===== config.mk =====
export PLATFORM = asap7
export DESIGN_NAME = stream_pattern_gen_flat
export DESIGN_NICKNAME = d
export VERILOG_FILES = /design/src/rtl/stream_gen_pkg.sv /design/src/rtl/stream_if.sv /design/src/rtl/stream_pattern_lfsr.sv /design/src/rtl/stream_pattern_gen.sv /design/src/flat_wrapper.sv
export SDC_FILE = /design/constraint.sdc
export NUM_CORES = 1
export LEC_CHECK = 0
export ABC_AREA = 1
export BUFFER_PORTS_ARGS = -buffer_cell BUFx2_ASAP7_75t_R
export CORE_UTILIZATION = 54
export CORNER = BC
export DETAILED_ROUTE_END_ITERATION = 12
export PLACE_DENSITY = 0.78
export SKIP_CTS_REPAIR_TIMING = 1
export SLEW_MARGIN = 10
export SYNTH_ARGS = -nofsm -noshare
export SYNTH_HDL_FRONTEND = slang
export SYNTH_SLANG_ARGS = --single-unit

===== constraint.sdc =====
# times in ps, capacitances in fF
create_clock -name clk -period 190 [get_ports clk]
set_input_delay 19 -clock clk [delete_from_list [all_inputs] [get_ports clk]]
set_output_delay 19 -clock clk [all_outputs]
set_load 2 [all_outputs]

===== src/rtl/stream_gen_pkg.sv =====
// Shared types, LFSR taps and next-state function for the stream pattern generator.
// Pure declarations; no latency or flow control of its own.
package stream_gen_pkg;

  typedef enum logic [1:0] {
    S_IDLE = 2'd0,
    S_RUN  = 2'd1,
    S_DONE = 2'd2
  } state_e;

  typedef enum logic [1:0] {
    MODE_INC   = 2'd0,
    MODE_LFSR  = 2'd1,
    MODE_CONST = 2'd2,
    MODE_RSVD  = 2'd3
  } mode_e;

  localparam logic [7:0]  LFSR_TAPS_W8  = 8'hB8;
  localparam logic [15:0] LFSR_TAPS_W16 = 16'hB400;
  localparam logic [31:0] LFSR_TAPS_W32 = 32'h80200003;

  function automatic logic [31:0] lfsr_taps(input int w);
    if (w == 8)       return {24'd0, LFSR_TAPS_W8};
    else if (w == 16) return {16'd0, LFSR_TAPS_W16};
    else              return LFSR_TAPS_W32;
  endfunction

  // Right-shifting Galois step; the state sits in the low w bits.
  function automatic logic [31:0] lfsr_next(input logic [31:0] s, input int w);
    if (s[0]) return (s >> 1) ^ lfsr_taps(w);
    else      return s >> 1;
  endfunction

endpackage


===== src/rtl/stream_if.sv =====
// Valid/ready stream carrying data, channel index and end-of-burst marker.
// Beat transfers when valid and ready are both high at a rising edge.
interface stream_if #(
  parameter int W  = 8,
  parameter int CH = 4
);
  localparam int CW = (CH > 1) ? $clog2(CH) : 1;

  logic          valid;
  logic          ready;
  logic [W-1:0]  data;
  logic [CW-1:0] chan;
  logic          last;

  modport master(output valid, output data, output chan, output last, input ready);
  modport slave (input valid, input data, input chan, input last, output ready);
endinterface


===== src/rtl/stream_pattern_lfsr.sv =====
// W-bit Galois LFSR: load takes priority over advance; state updates the cycle after either.
// No flow control; the caller gates advance with beat acceptance.
module stream_pattern_lfsr
  import stream_gen_pkg::*;
#(
  parameter int         W    = 8,
  parameter logic [W-1:0] SEED = '1
) (
  input  logic         clk,
  input  logic         rst,
  input  logic         load,
  input  logic         advance,
  output logic [W-1:0] value
);

  always_ff @(posedge clk or posedge rst) begin
    if (rst)          value <= SEED;
    else if (load)    value <= SEED;
    else if (advance) value <= W'(lfsr_next(32'(value), W));
  end

endmodule


===== src/rtl/stream_pattern_gen.sv =====
// Round-robin burst generator: first beat 1 cycle after start, beat held stable under backpressure.
// LFSR pattern compiled only when STREAM_PATTERN_GEN_LFSR_EN is defined; otherwise mode 1 increments.
module stream_pattern_gen
  import stream_gen_pkg::*;
#(
  parameter int           W    = 8,
  parameter int           CH   = 4,
  parameter int           LEN  = 16,
  parameter logic [W-1:0] SEED = '1
) (
  input  logic                       clk,
  input  logic                       rst,
  input  logic                       start,
  input  logic [1:0]                 mode,
  input  logic [$clog2(LEN+1)-1:0]   burst_len,
  output logic                       busy,
  output logic                       done,
  stream_if.master                   intf
);

  localparam int LW = $clog2(LEN + 1);
  localparam int CW = (CH > 1) ? $clog2(CH) : 1;

  state_e        state, state_nxt;
  mode_e         mode_q;
  logic [LW-1:0] len_q, beat_q, len_clamp;
  logic [CW-1:0] chan_q;
  logic [W-1:0]  cnt_q [CH];
  logic [W-1:0]  pattern;
  logic          launch, accept, beat_last, chan_last;

  assign len_clamp = (burst_len > LW'(LEN)) ? LW'(LEN) : burst_len;
  assign launch    = (state == S_IDLE) && start;
  assign accept    = (state == S_RUN) && intf.ready;
  assign beat_last = (beat_q == len_q - LW'(1));
  assign chan_last = (chan_q == CW'(CH - 1));

`ifdef STREAM_PATTERN_GEN_LFSR_EN
  logic [W-1:0] lfsr_val;

  stream_pattern_lfsr #(.W(W), .SEED(SEED)) u_lfsr (
    .clk     (clk),
    .rst     (rst),
    .load    (launch),
    .advance (accept),
    .value   (lfsr_val)
  );
`endif

  always_ff @(posedge clk or posedge rst) begin
    if (rst) state <= S_IDLE;
    else     state <= state_nxt;
  end

  always_comb begin
    state_nxt = state;
    case (state)
      S_IDLE:  if (start) state_nxt = (len_clamp == '0) ? S_DONE : S_RUN;
      S_RUN:   if (accept && beat_last && chan_last) state_nxt = S_DONE;
      S_DONE:  state_nxt = S_IDLE;
      default: state_nxt = S_IDLE;
    endcase
  end

  // Counters move only on acceptance, which keeps the offered beat stable.
  always_ff @(posedge clk or posedge rst) begin
    if (rst) begin
      len_q  <= '0;
      beat_q <= '0;
      chan_q <= '0;
      mode_q <= MODE_INC;
      for (int c = 0; c < CH; c++) cnt_q[c] <= '0;
    end else if (launch) begin
      len_q  <= len_clamp;
      beat_q <= '0;
      chan_q <= '0;
      mode_q <= mode_e'(mode);
      for (int c = 0; c < CH; c++) cnt_q[c] <= W'(c);
    end else if (accept) begin
      cnt_q[chan_q] <= cnt_q[chan_q] + W'(1);
      if (beat_last) begin
        beat_q <= '0;
        chan_q <= chan_last ? '0 : chan_q + CW'(1);
      end else begin
        beat_q <= beat_q + LW'(1);
      end
    end
  end

  always_comb begin
    case (mode_q)
      MODE_INC:  pattern = cnt_q[chan_q];
`ifdef STREAM_PATTERN_GEN_LFSR_EN
      MODE_LFSR: pattern = lfsr_val;
`else
      MODE_LFSR: pattern = cnt_q[chan_q];
`endif
      default:   pattern = {(W / 8){8'hA5}};
    endcase
  end

  always_comb begin
    busy       = (state == S_RUN);
    done       = (state == S_DONE);
    intf.valid = (state == S_RUN);
    intf.data  = (state == S_RUN) ? pattern : '0;
    intf.chan  = (state == S_RUN) ? chan_q : '0;
    intf.last  = (state == S_RUN) && beat_last;
  end

endmodule

===== src/flat_wrapper.sv =====
// flat-port wrapper written by rule: the top's interface ports become plain ports
module stream_pattern_gen_flat import stream_gen_pkg::*;
#(
  parameter int           W    = 8,
  parameter int           CH   = 4,
  parameter int           LEN  = 16,
  parameter logic [W-1:0] SEED = '1
)
  (clk, rst, start, mode, burst_len, busy, done, intf_valid, intf_data, intf_chan, intf_last, intf_ready);
  stream_if #(.W(W), .CH(CH)) intf_i ();
  input  logic clk;
  input  logic rst;
  input  logic start;
  input  logic [1:0] mode;
  input  logic [$clog2(LEN+1)-1:0] burst_len;
  output logic busy;
  output logic done;
  output wire logic [$bits(intf_i.valid)-1:0] intf_valid;
  output wire logic [$bits(intf_i.data)-1:0] intf_data;
  output wire logic [$bits(intf_i.chan)-1:0] intf_chan;
  output wire logic [$bits(intf_i.last)-1:0] intf_last;
  input wire logic [$bits(intf_i.ready)-1:0] intf_ready;
  assign intf_valid = intf_i.valid;
  assign intf_data = intf_i.data;
  assign intf_chan = intf_i.chan;
  assign intf_last = intf_i.last;
  assign intf_i.ready = intf_ready;
  stream_pattern_gen #(.W(W), .CH(CH), .LEN(LEN), .SEED(SEED)) u_core (.clk(clk), .rst(rst), .start(start), .mode(mode), .burst_len(burst_len), .busy(busy), .done(done), .intf(intf_i));
endmodule

==> impl_metrics.ini, run 1 <==
[grt]
grt_util_all_layers_pct = 9.12
grt_overflow = 0
grt_pass1_wl_um = 1380
grt_max_degree = 48
grt_pass1_vias = 2762

[critical_path]
crit_path_cell_trace = BUFx2 -> BUFx3 -> NOR2x2 -> OAI21x1 -> NAND2x2 -> OA21x2 -> BUFx2
start_kind = flip-flop
reg2reg_to = u_core.cnt_q[28]
cp-end-kind = output port
slowest_stage = DFFASRHQNx1
rr_startpoint = u_core.chan_q[0]
worst-setup-path-type = flip-flop to output port
arrival_ps = 232
reg2reg_setup_slack_ps = -51
crit_required_ps = 171
crit_path_end = intf_data[0]
worstRegToRegCells = 11
cpPeakStageDelay_ps = 62
path_common_cell = BUFx2
worstSetupStartpoint = u_core.chan_q[0]
worst-path-max-fanout = 5

[timing]
post-route-period-util_pct = 132
finalMaxSlewViolations = 0
hold_viol = 2
hold_ws_ps = -0.433
finClkSkew_ps = 4.97
finalSetupViolations = 51
relSlewSlack_pct = 65.0
fmaxAchievable_ghz = 3.98
period_needed_ps = 251
finalWorstSetupSlack_ps = -61.0
tightest_slew_ps = 112
rsz0062_at_grt = true

[synthesis]
netlist.area_leader.share_pct = 42.0
ys_types = 29
synth-main-ff-cell = DFFASRHQNx1
yosys_warnings = 1
ys_seq_area_share_pct = 42.0
yosys.area.top_type = DFFASRHQNx1
syn_avg_cell_area_um2 = 0.146
synthArstFlopShare_pct = 100
ys_ff_latch = 47
yosys-top-cells-count = INVx1 (48), DFFASRHQNx1 (47), NAND2x1 (32)
synth_most_common_cell = INVx1
syn_inst = 291
synthesis.area_um2 = 42.5
ys_top_cells_by_area = DFFASRHQNx1 (42%), NAND2x1 (6.6%), OAI22x1 (6.5%)

[power]
p_sw_uw = 1080
vdd_drop_max_uv = 11300
swShare_pct = 46.0
power_frac_comb_pct = 70.7
total_power_uw = 2340
power.internal_uw = 1260
p_leak_uw = 0.0336
p_per_area_mw_per_mm2 = 40700
clockPowerShare_pct = 9.4
p_seq_share_pct = 19.9

[run]
cap_violations = 0

[floorplan]
die_area_um2 = 118
fp.coreArea_um2 = 76.0
ios = 25
start_util_pct = 55.8
die_width_um = 10.9
die_h_um = 10.9
rows = 32

[cells_and_area]
ff_latch_area_um2 = 17.8
fillers = 350
antennaDiodeCount = 0
syn_to_final_growth_pct = 35.5
multi_input_area_um2 = 22.3
drive_above_1_share_pct = 40.2
final_nets = 460
finish.instance_area_um2 = 57.5
stdcell_count = 514

[clocking]
clock-sinks = 47
clk_latency_ps = 43
cts_buffers = 5
clock_path_buffers = 2
cts_tree = built
clk_pin_slew_ps = 34
htree_levels = 2
clock-root-buffer = BUFx2

[status]
failed_checks = hold timing, setup timing
status = complete, but fails checks

[detailed_routing]
detail-route-antenna-nets = 0
first_pass_iters = 4
viasPerCell = 6.26
drt-total-wl_um = 1000
drc = 0
first_iter_violations = 56
vias = 3216
wl_per_cell_um = 1.95

[placed_design]
place_hpwl_um = 671
place_area_um2 = 51.8
dp.cells = 463
gp_congestion = 0.612
portBuffers = 23

[hold_path]
holdCritPathClass = input port to asynchronous set/reset pin
through the flow:
stage                     hold WS [ps]  setup slack [ps]  setup TNS, ps  util (%)
after CTS                        -15.3             -60.4          -1211      69.2
final                           -0.433             -61.0          -1977      75.7
after global routing              1.73             -66.4          -2208      75.7
after detailed placement          33.7             -20.1           -542      68.1
after floorplan                   20.9             -26.0           -555         -
after global placement            33.4             -19.7           -485      68.1
worst max-delay path, delay by kind of cell, from the launching register on:
| kind | cells | cell delay [ps] |
|---|---|---|
| AOI/OAI and AO/OA | 2 | 33 |
| DFF | 1 | 62 |
| and+or+nand+nor | 2 | 28 |
| buffers and inverters | 3 | 62 |
cells in the final DEF, fill, tap and decap left out, drive strengths merged, types with 6 or more instances in the layout:
master	n
AND2	8
AND3	9
AO22	8
AOI21	6
AOI22	11
BUF	118
DFFASRHQN	47
INV	52
NAND2	38
NOR2	37
OAI21	20
OAI22	19
TIEHI	47
XOR2	13
state kept, by name, summed over array words and instances (netlist names):
signal         flops
u_core.state       2
u_core.len_q       5
u_core.beat_q      5
u_core.mode_q      1
u_core.cnt_q      32
u_core.chan_q      2
per-layer routing:
layer	global-route usage, %	wire (um)	vias up
M7	0	0	-
M6	0	0	0
M5	2.60	31	0
M4	1.64	87	42
M3	18.8	537	196
M2	21.4	348	1765
M1	-	-	1213
how the worst min path moves through the flow:
stage                 start               end  slack [ps]  cells after the start
2_1_floorplan  burst_len[0]   u_core.len_q[0]          21                      1
5_1_grt                 rst   u_core.len_q[2]           2                      3
3_5_place_dp   burst_len[2]   u_core.len_q[2]          34                      2
4_1_cts        burst_len[2]   u_core.len_q[2]         -15                      2
6_report                rst  u_core.chan_q[0]        -0.4                      3
3_3_place_gp   burst_len[2]   u_core.len_q[2]          33                      2
power groups by stage:
stage | Sequential, uW | Clock, uW | Combinational [uW]
floorplan | 480 | 0 | 983
global placement | 469 | 0 | 1310
detailed placement | 471 | 0 | 1320
CTS | 462 | 221 | 1320
global route | 472 | 229 | 1700
finish | 467 | 221 | 1660
cells by family after synthesis:
family          after synthesis  share of synthesized area (%)
simple gates                 99                           23.6
compound gates               73                           21.9
buf+inv                      57                           7.07
flops                        47                           42.0
xor+xnor                     14                           5.29
other cells                   1                          0.103
layout make-up:
type	instances	area share, %
Clock buffer	7	1.34
Multi-Input combinational cell	186	38.7
Inverter	51	4.23
Timing Repair Buffer	111	17.8
Clock inverter	1	0.127
Sequential cell	47	31.0
Tap cell	64	3.24
Tie cell	47	3.57
(Power assumes the default switching activity.)
==> run 2: changes to the inputs <==
GPL_TIMING_DRIVEN = 0   (was default)
==> run 2 against run 1 <==
- the run ends with setup timing unresolved
- flip-flop and latch count stayed put
- cell count fell by 3.7%
- clock power barely moved
- combinational power is essentially flat
- via count down 1.0%
- sequential share of layout area rose by 0.47 points
- register-to-register slack got worse by 3 ps
- worst hold slack gained 4.1 ps
- critical path type is now flip-flop to flip-flop
- highest routed layer unchanged
==> impl_metrics.ini, run 2 (same netlist as run 1, synthesis figures left out) <==
[clocking]
clock-sinks = 47
clock_path_buffers = 2
clk_latency_ps = 44
clock-root-buffer = BUFx2
cts_buffers = 5
htree_levels = 2
clk_pin_slew_ps = 37
cts_tree = built

[hold_path]
holdCritPathClass = input port to flip-flop

[grt]
grt_pass1_wl_um = 1310
grt_util_all_layers_pct = 8.57
grt_overflow = 0
grt_max_degree = 48
grt_pass1_vias = 2638

[floorplan]
fp.coreArea_um2 = 76.0
ios = 25
die_h_um = 10.9
rows = 32
die_area_um2 = 118
die_width_um = 10.9
start_util_pct = 55.8

[power]
vdd_drop_max_uv = 12500
clockPowerShare_pct = 9.5
p_leak_uw = 0.0328
p_sw_uw = 1080
p_seq_share_pct = 20.4
p_per_area_mw_per_mm2 = 41200
swShare_pct = 46.2
power.internal_uw = 1260
power_frac_comb_pct = 70.0

[status]
failed_checks = setup timing
status = complete, but fails checks

[placed_design]
place_area_um2 = 48.1
place_hpwl_um = 602
gp_congestion = 0.564
portBuffers = 23

[cells_and_area]
top_regs = u_core.cnt_q x32, u_core.beat_q x5, u_core.len_q x5
mostFrequentLayoutCells = BUFx3 (47), DFFASRHQNx1 (47), TIEHIx1 (47), INVx1 (37), BUFx2 (32)
drive_above_1_share_pct = 40.1
antennaDiodeCount = 0
fillers = 332
top_register = u_core.cnt_q
final_nets = 441
finish.instance_area_um2 = 56.7
syn_to_final_growth_pct = 33.5
largest_reg_flops = 32
utilization_pct = 74.5

[timing]
finalSetupViolations = 48
rsz0062_at_grt = true
relSlewSlack_pct = 78.6
tightest_slew_ps = 68.4
finalWorstSetupSlack_ps = -53.9
fmaxAchievable_ghz = 4.10
finClkSkew_ps = 7.42
post-route-period-util_pct = 128
finalMaxSlewViolations = 0
period_needed_ps = 244
hold_viol = 0

[critical_path]
worst-path-max-fanout = 5
worst-setup-path-type = flip-flop to flip-flop
start_kind = flip-flop
slowest_stage = DFFASRHQNx1
crit_path_cell_trace = BUFx6f -> BUFx12f -> BUFx6f -> NOR2x2 -> OAI21x1 -> NAND2x2 -> BUFx3 -> NAND3x2 -> NOR2x2 -> NAND3x1 -> NAND2x2 -> OAI21x1
crit_required_ps = 216
arrival_ps = 270
cp-end-kind = flip-flop
cpPeakStageDelay_ps = 48

[detailed_routing]
first_iter_violations = 46
wl_m2_um = 326
drc = 0
drt-total-wl_um = 920
vias = 3184
m4WireLength_um = 90
viasPerCell = 6.43
routed.top_layer = M5
wl_per_cell_um = 1.86
wl_m3_um = 480
first_pass_iters = 3
detail-route-antenna-nets = 0

[run]
cap_violations = 0
==> run 2: changes by cell type in the layout (fill, tap and decap cells not counted), sizes merged <==
cell	previous run	this run
BUF	118	99
==> run 2: cell type report <==
type                            count  area, um^2  share of cell area (%)
Buffer                              6       0.860                    1.52
Clock buffer                        7       0.773                    1.36
Clock inverter                      1      0.0729                   0.129
Inverter                           51        2.60                    4.58
Multi-Input combinational cell    186        22.5                    39.8
Sequential cell                    47        17.8                    31.4
Tap cell                           64        1.87                    3.29
Tie cell                           47        2.06                    3.63
Timing Repair Buffer               86        8.11                    14.3
==> run 2: power by group through the flow <==
stage | registers, uW | clock network [uW] | logic (uW)
floorplan | 480 | 0 | 983
global placement | 490 | 0 | 1120
detailed placement | 491 | 0 | 1130
CTS | 482 | 224 | 1130
global route | 481 | 232 | 1680
finish | 477 | 222 | 1640
==> run 2: final timing paths <==
check / start / to / slack (ps) / depth (start not counted)
setup / recovery: u_core.chan_q[0] / u_core.cnt_q[31] / -54 / 12
hold / removal: start / u_core.state[1] / 4 / 4
setup reg to reg: u_core.chan_q[0] / u_core.cnt_q[31] / -54 / 12
hold reg to reg: u_core.cnt_q[0] / u_core.cnt_q[0] / 39 / 1
max in group asynchronous: rst / u_core.cnt_q[6] / 124 / 5
min in group asynchronous: rst / u_core.cnt_q[13] / 9 / 4
==> run 2: through the flow <==
stage	setup TNS [ps]	std cells	hold WS [ps]	power (uW)	setup slack (ps)
final	-1770	495	3.64	2330	-53.9
after global routing	-1940	495	4.50	2390	-58.8
after CTS	-2072	432	-15.2	1830	-79.6
after detailed placement	-1322	424	34.1	1620	-45.8
after global placement	-1249	424	33.4	1610	-43.1
after floorplan	-555	337	20.9	1460	-26.0
==> run 2: routing by layer <==
layer	global-route usage, %	up-vias
M1	-	1174
M2	20.7	1762
M3	16.9	217
M4	2.04	31
M5	2.19	0
M6	0	0
M7	0	-
==> run 2: worst max-delay path: cells and delay by family, from the launching register on <==
family	cells	cell delay (ps)
flip-flops	1	48
buffers and inverters	4	65
AND/OR/NAND/NOR	6	81
AO/OA/AOI/OAI	2	25
==> run 3: changes to the inputs <==
ABC_AREA = default   (was 1)
==> run 3 against run 2 <==
- total power is 22% higher
- utilization is 1.8 points lower
- sequential share of layout area is 0.79 points higher
- clock power is 27% lower
- the flow still finishes with violations (setup timing)
- sequential power is 57% higher
- non-clock buffer count is 3 higher
- die area hardly changed
- maximum frequency is 2.2% higher
- register-to-register slack better by 9.6 ps
- highest routed layer unchanged
==> impl_metrics.ini, run 3 <==
[status]
status = complete, but fails checks
failed_checks = setup timing

[floorplan]
die_h_um = 10.9
start_util_pct = 55.9
ios = 25
die_width_um = 10.9
fp.coreArea_um2 = 76.0
die_area_um2 = 118
rows = 32

[power]
swShare_pct = 40.0
p_sw_uw = 1140
clockPowerShare_pct = 5.7
power_frac_comb_pct = 67.9
p_per_area_mw_per_mm2 = 51500
total_power_uw = 2850
vdd_drop_max_uv = 11100
p_leak_uw = 0.0321
power.internal_uw = 1710
p_seq_share_pct = 26.3

[synthesis]
synthesis.area_um2 = 42.5
synth-main-ff-cell = DFFASRHQNx1
syn_inst = 305
synthAdderAreaFrac_pct = 0
ys_types = 37
ys_seq_area_share_pct = 41.9
ys_ff_latch = 47
netlist.area_leader.share_pct = 41.9
yosys_warnings = 1
yosys.area.top_type = DFFASRHQNx1
syn_avg_cell_area_um2 = 0.139
yosys-top-cells-count = DFFASRHQNx1 (47), INVx1 (36), OA21x2 (26)
synth_compound_area_share_pct = 25.7
synth_most_common_cell = DFFASRHQNx1
ys_top_cells_by_area = DFFASRHQNx1 (42%), OA21x2 (6.2%), NAND2x1 (4.3%)
yosys.area_share.simple_pct = 20.3
synth_comb_area_leader = compound AO/OA/AOI/OAI gates
synthArstFlopShare_pct = 100
synth-xor-area-share_pct = 3.81

[clocking]
clock_path_buffers = 2
cts_tree = built
clk_latency_ps = 42
clock-root-buffer = BUFx2
clock-sinks = 47
cts_buffers = 5
clk_pin_slew_ps = 32
htree_levels = 2

[timing]
tightest_slew_ps = 91.4
rsz0062_at_grt = true
finalSetupViolations = 52
hold_ws_ps = 1.28
post-route-period-util_pct = 126
fmaxAchievable_ghz = 4.19
finalMaxSlewViolations = 0
finalWorstSetupSlack_ps = -48.7
hold_viol = 0
relSlewSlack_pct = 71.4
period_needed_ps = 239
tns_ps = -1570
finClkSkew_ps = 5.05

[detailed_routing]
drc = 0
wl_m3_um = 510
first_pass_iters = 4
m4WireLength_um = 120
viasPerCell = 6.87
wl_per_cell_um = 1.95
vias = 3409
detail-route-antenna-nets = 0
drt-total-wl_um = 965
wl_m2_um = 309
first_iter_violations = 85

[critical_path]
worst-path-max-fanout = 4
crit_required_ps = 171
rr_startpoint = u_core.chan_q[0]
cp-end-kind = output port
start_kind = flip-flop
critPathBufInv = 2
path_common_cell = BUFx3
cpPeakStageDelay_ps = 56
crit_path_cell_trace = BUFx3 -> XOR2x2 -> OR3x1 -> AO31x2 -> NOR2x2 -> AND2x2 -> BUFx3
worst-setup-path-type = flip-flop to output port
cp_top_family = flip-flops
arrival_ps = 220
slowest_stage = DFFASRHQNx1
worstSetupStartpoint = u_core.len_q[1]

[grt]
grt_overflow = 0
grt_util_all_layers_pct = 8.99
grt_pass1_wl_um = 1390
grt_max_degree = 21
grt_pass1_vias = 2810

[cells_and_area]
final_nets = 443
syn_to_final_growth_pct = 30.1
largest_reg_flops = 32
stdcell_count = 496
drive_above_1_share_pct = 42.6
top_regs = u_core.cnt_q x32, u_core.beat_q x5, u_core.len_q x5
antennaDiodeCount = 0
mostFrequentLayoutCells = DFFASRHQNx1 (47), TIEHIx1 (47), BUFx3 (46), BUFx2 (35), INVx1 (35)
ff_latch_area_um2 = 17.8
fillers = 362
multi_input_area_um2 = 21.8
top_register = u_core.cnt_q
utilization_pct = 72.7

[placed_design]
dp.cells = 440
place_hpwl_um = 644
portBuffers = 23
gp_congestion = 0.543

[hold_path]
holdCritPathClass = input port to flip-flop
min_from = start

[run]
cap_violations = 0
-- run 3: cell count changes after synthesis, moves of 12 or more --
cell,before,now
BUFx2,4,16
OA21x2,5,26
OA211x2,0,13
OAI22x1,19,2
INVx1,48,36
OR3x1,0,12
AO21x1,4,20
NOR2x1,30,13
-- run 3: final cells by class --
type	count	share of cell area, %
multi-input combinational	197	39.5
sequential	47	32.2
timing repair buffer	74	12.3
buffer	21	4.67
tie	47	3.72
tap	64	3.37
inverter	39	3.27
clock buffer	6	0.791
clock inverter	1	0.132
-- run 3: tightest hold or removal path, delay by kind of cell --
family          cells  cell delay [ps]
simple gates        1               13
compound gates      1               13
buf+inv             1               13
-- run 3: through the flow --
step	instance area [um^2]	setup slack [ps]
floorplan	45.2	-19.0
global placement	48.7	-32.3
detailed placement	49.2	-32.2
CTS	49.7	-54.1
global route	55.3	-52.5
finish	55.3	-48.7
-- run 3: kinds of logic after synthesis --
group,count (synthesis)
buffers and inverters,60
AOI/OAI and AO/OA,98
DFF,47
other,1
and+or+nand+nor,89
xor gates and xnor gates,10
-- run 3: final timing paths --
| kind | end | slack (ps) | cells past startpoint |
|---|---|---|---|
| worst min-delay path | u_core.state[1] | 1 | 3 |
| worst max-delay path | intf_last | -49 | 7 |
| worst max register to register | u_core.cnt_q[6] | -44 | 7 |
| worst min register to register | u_core.cnt_q[3] | 40 | 1 |
| min in group asynchronous | u_core.len_q[4] | 4 | 3 |
| max in group asynchronous | u_core.beat_q[1] | 102 | 5 |
-- run 3: power groups by stage --
stage,Clock [uW],Combinational (uW),Sequential (uW)
after floorplan,0,1330,746
after global placement,0,1500,760
after detailed placement,0,1520,763
after CTS,164,1530,749
after global routing,171,2000,758
final,163,1930,750
-- run 3: routing by layer --
metal / vias to the layer above / track usage, % / part of all wire, %
M1: 1260 / - / -
M2: 1835 / 20.5 / 32
M3: 276 / 19.3 / 53
M4: 38 / 1.81 / 12
M5: 0 / 1.94 / 2.5
M6: 0 / 0 / 0
M7: - / 0 / 0
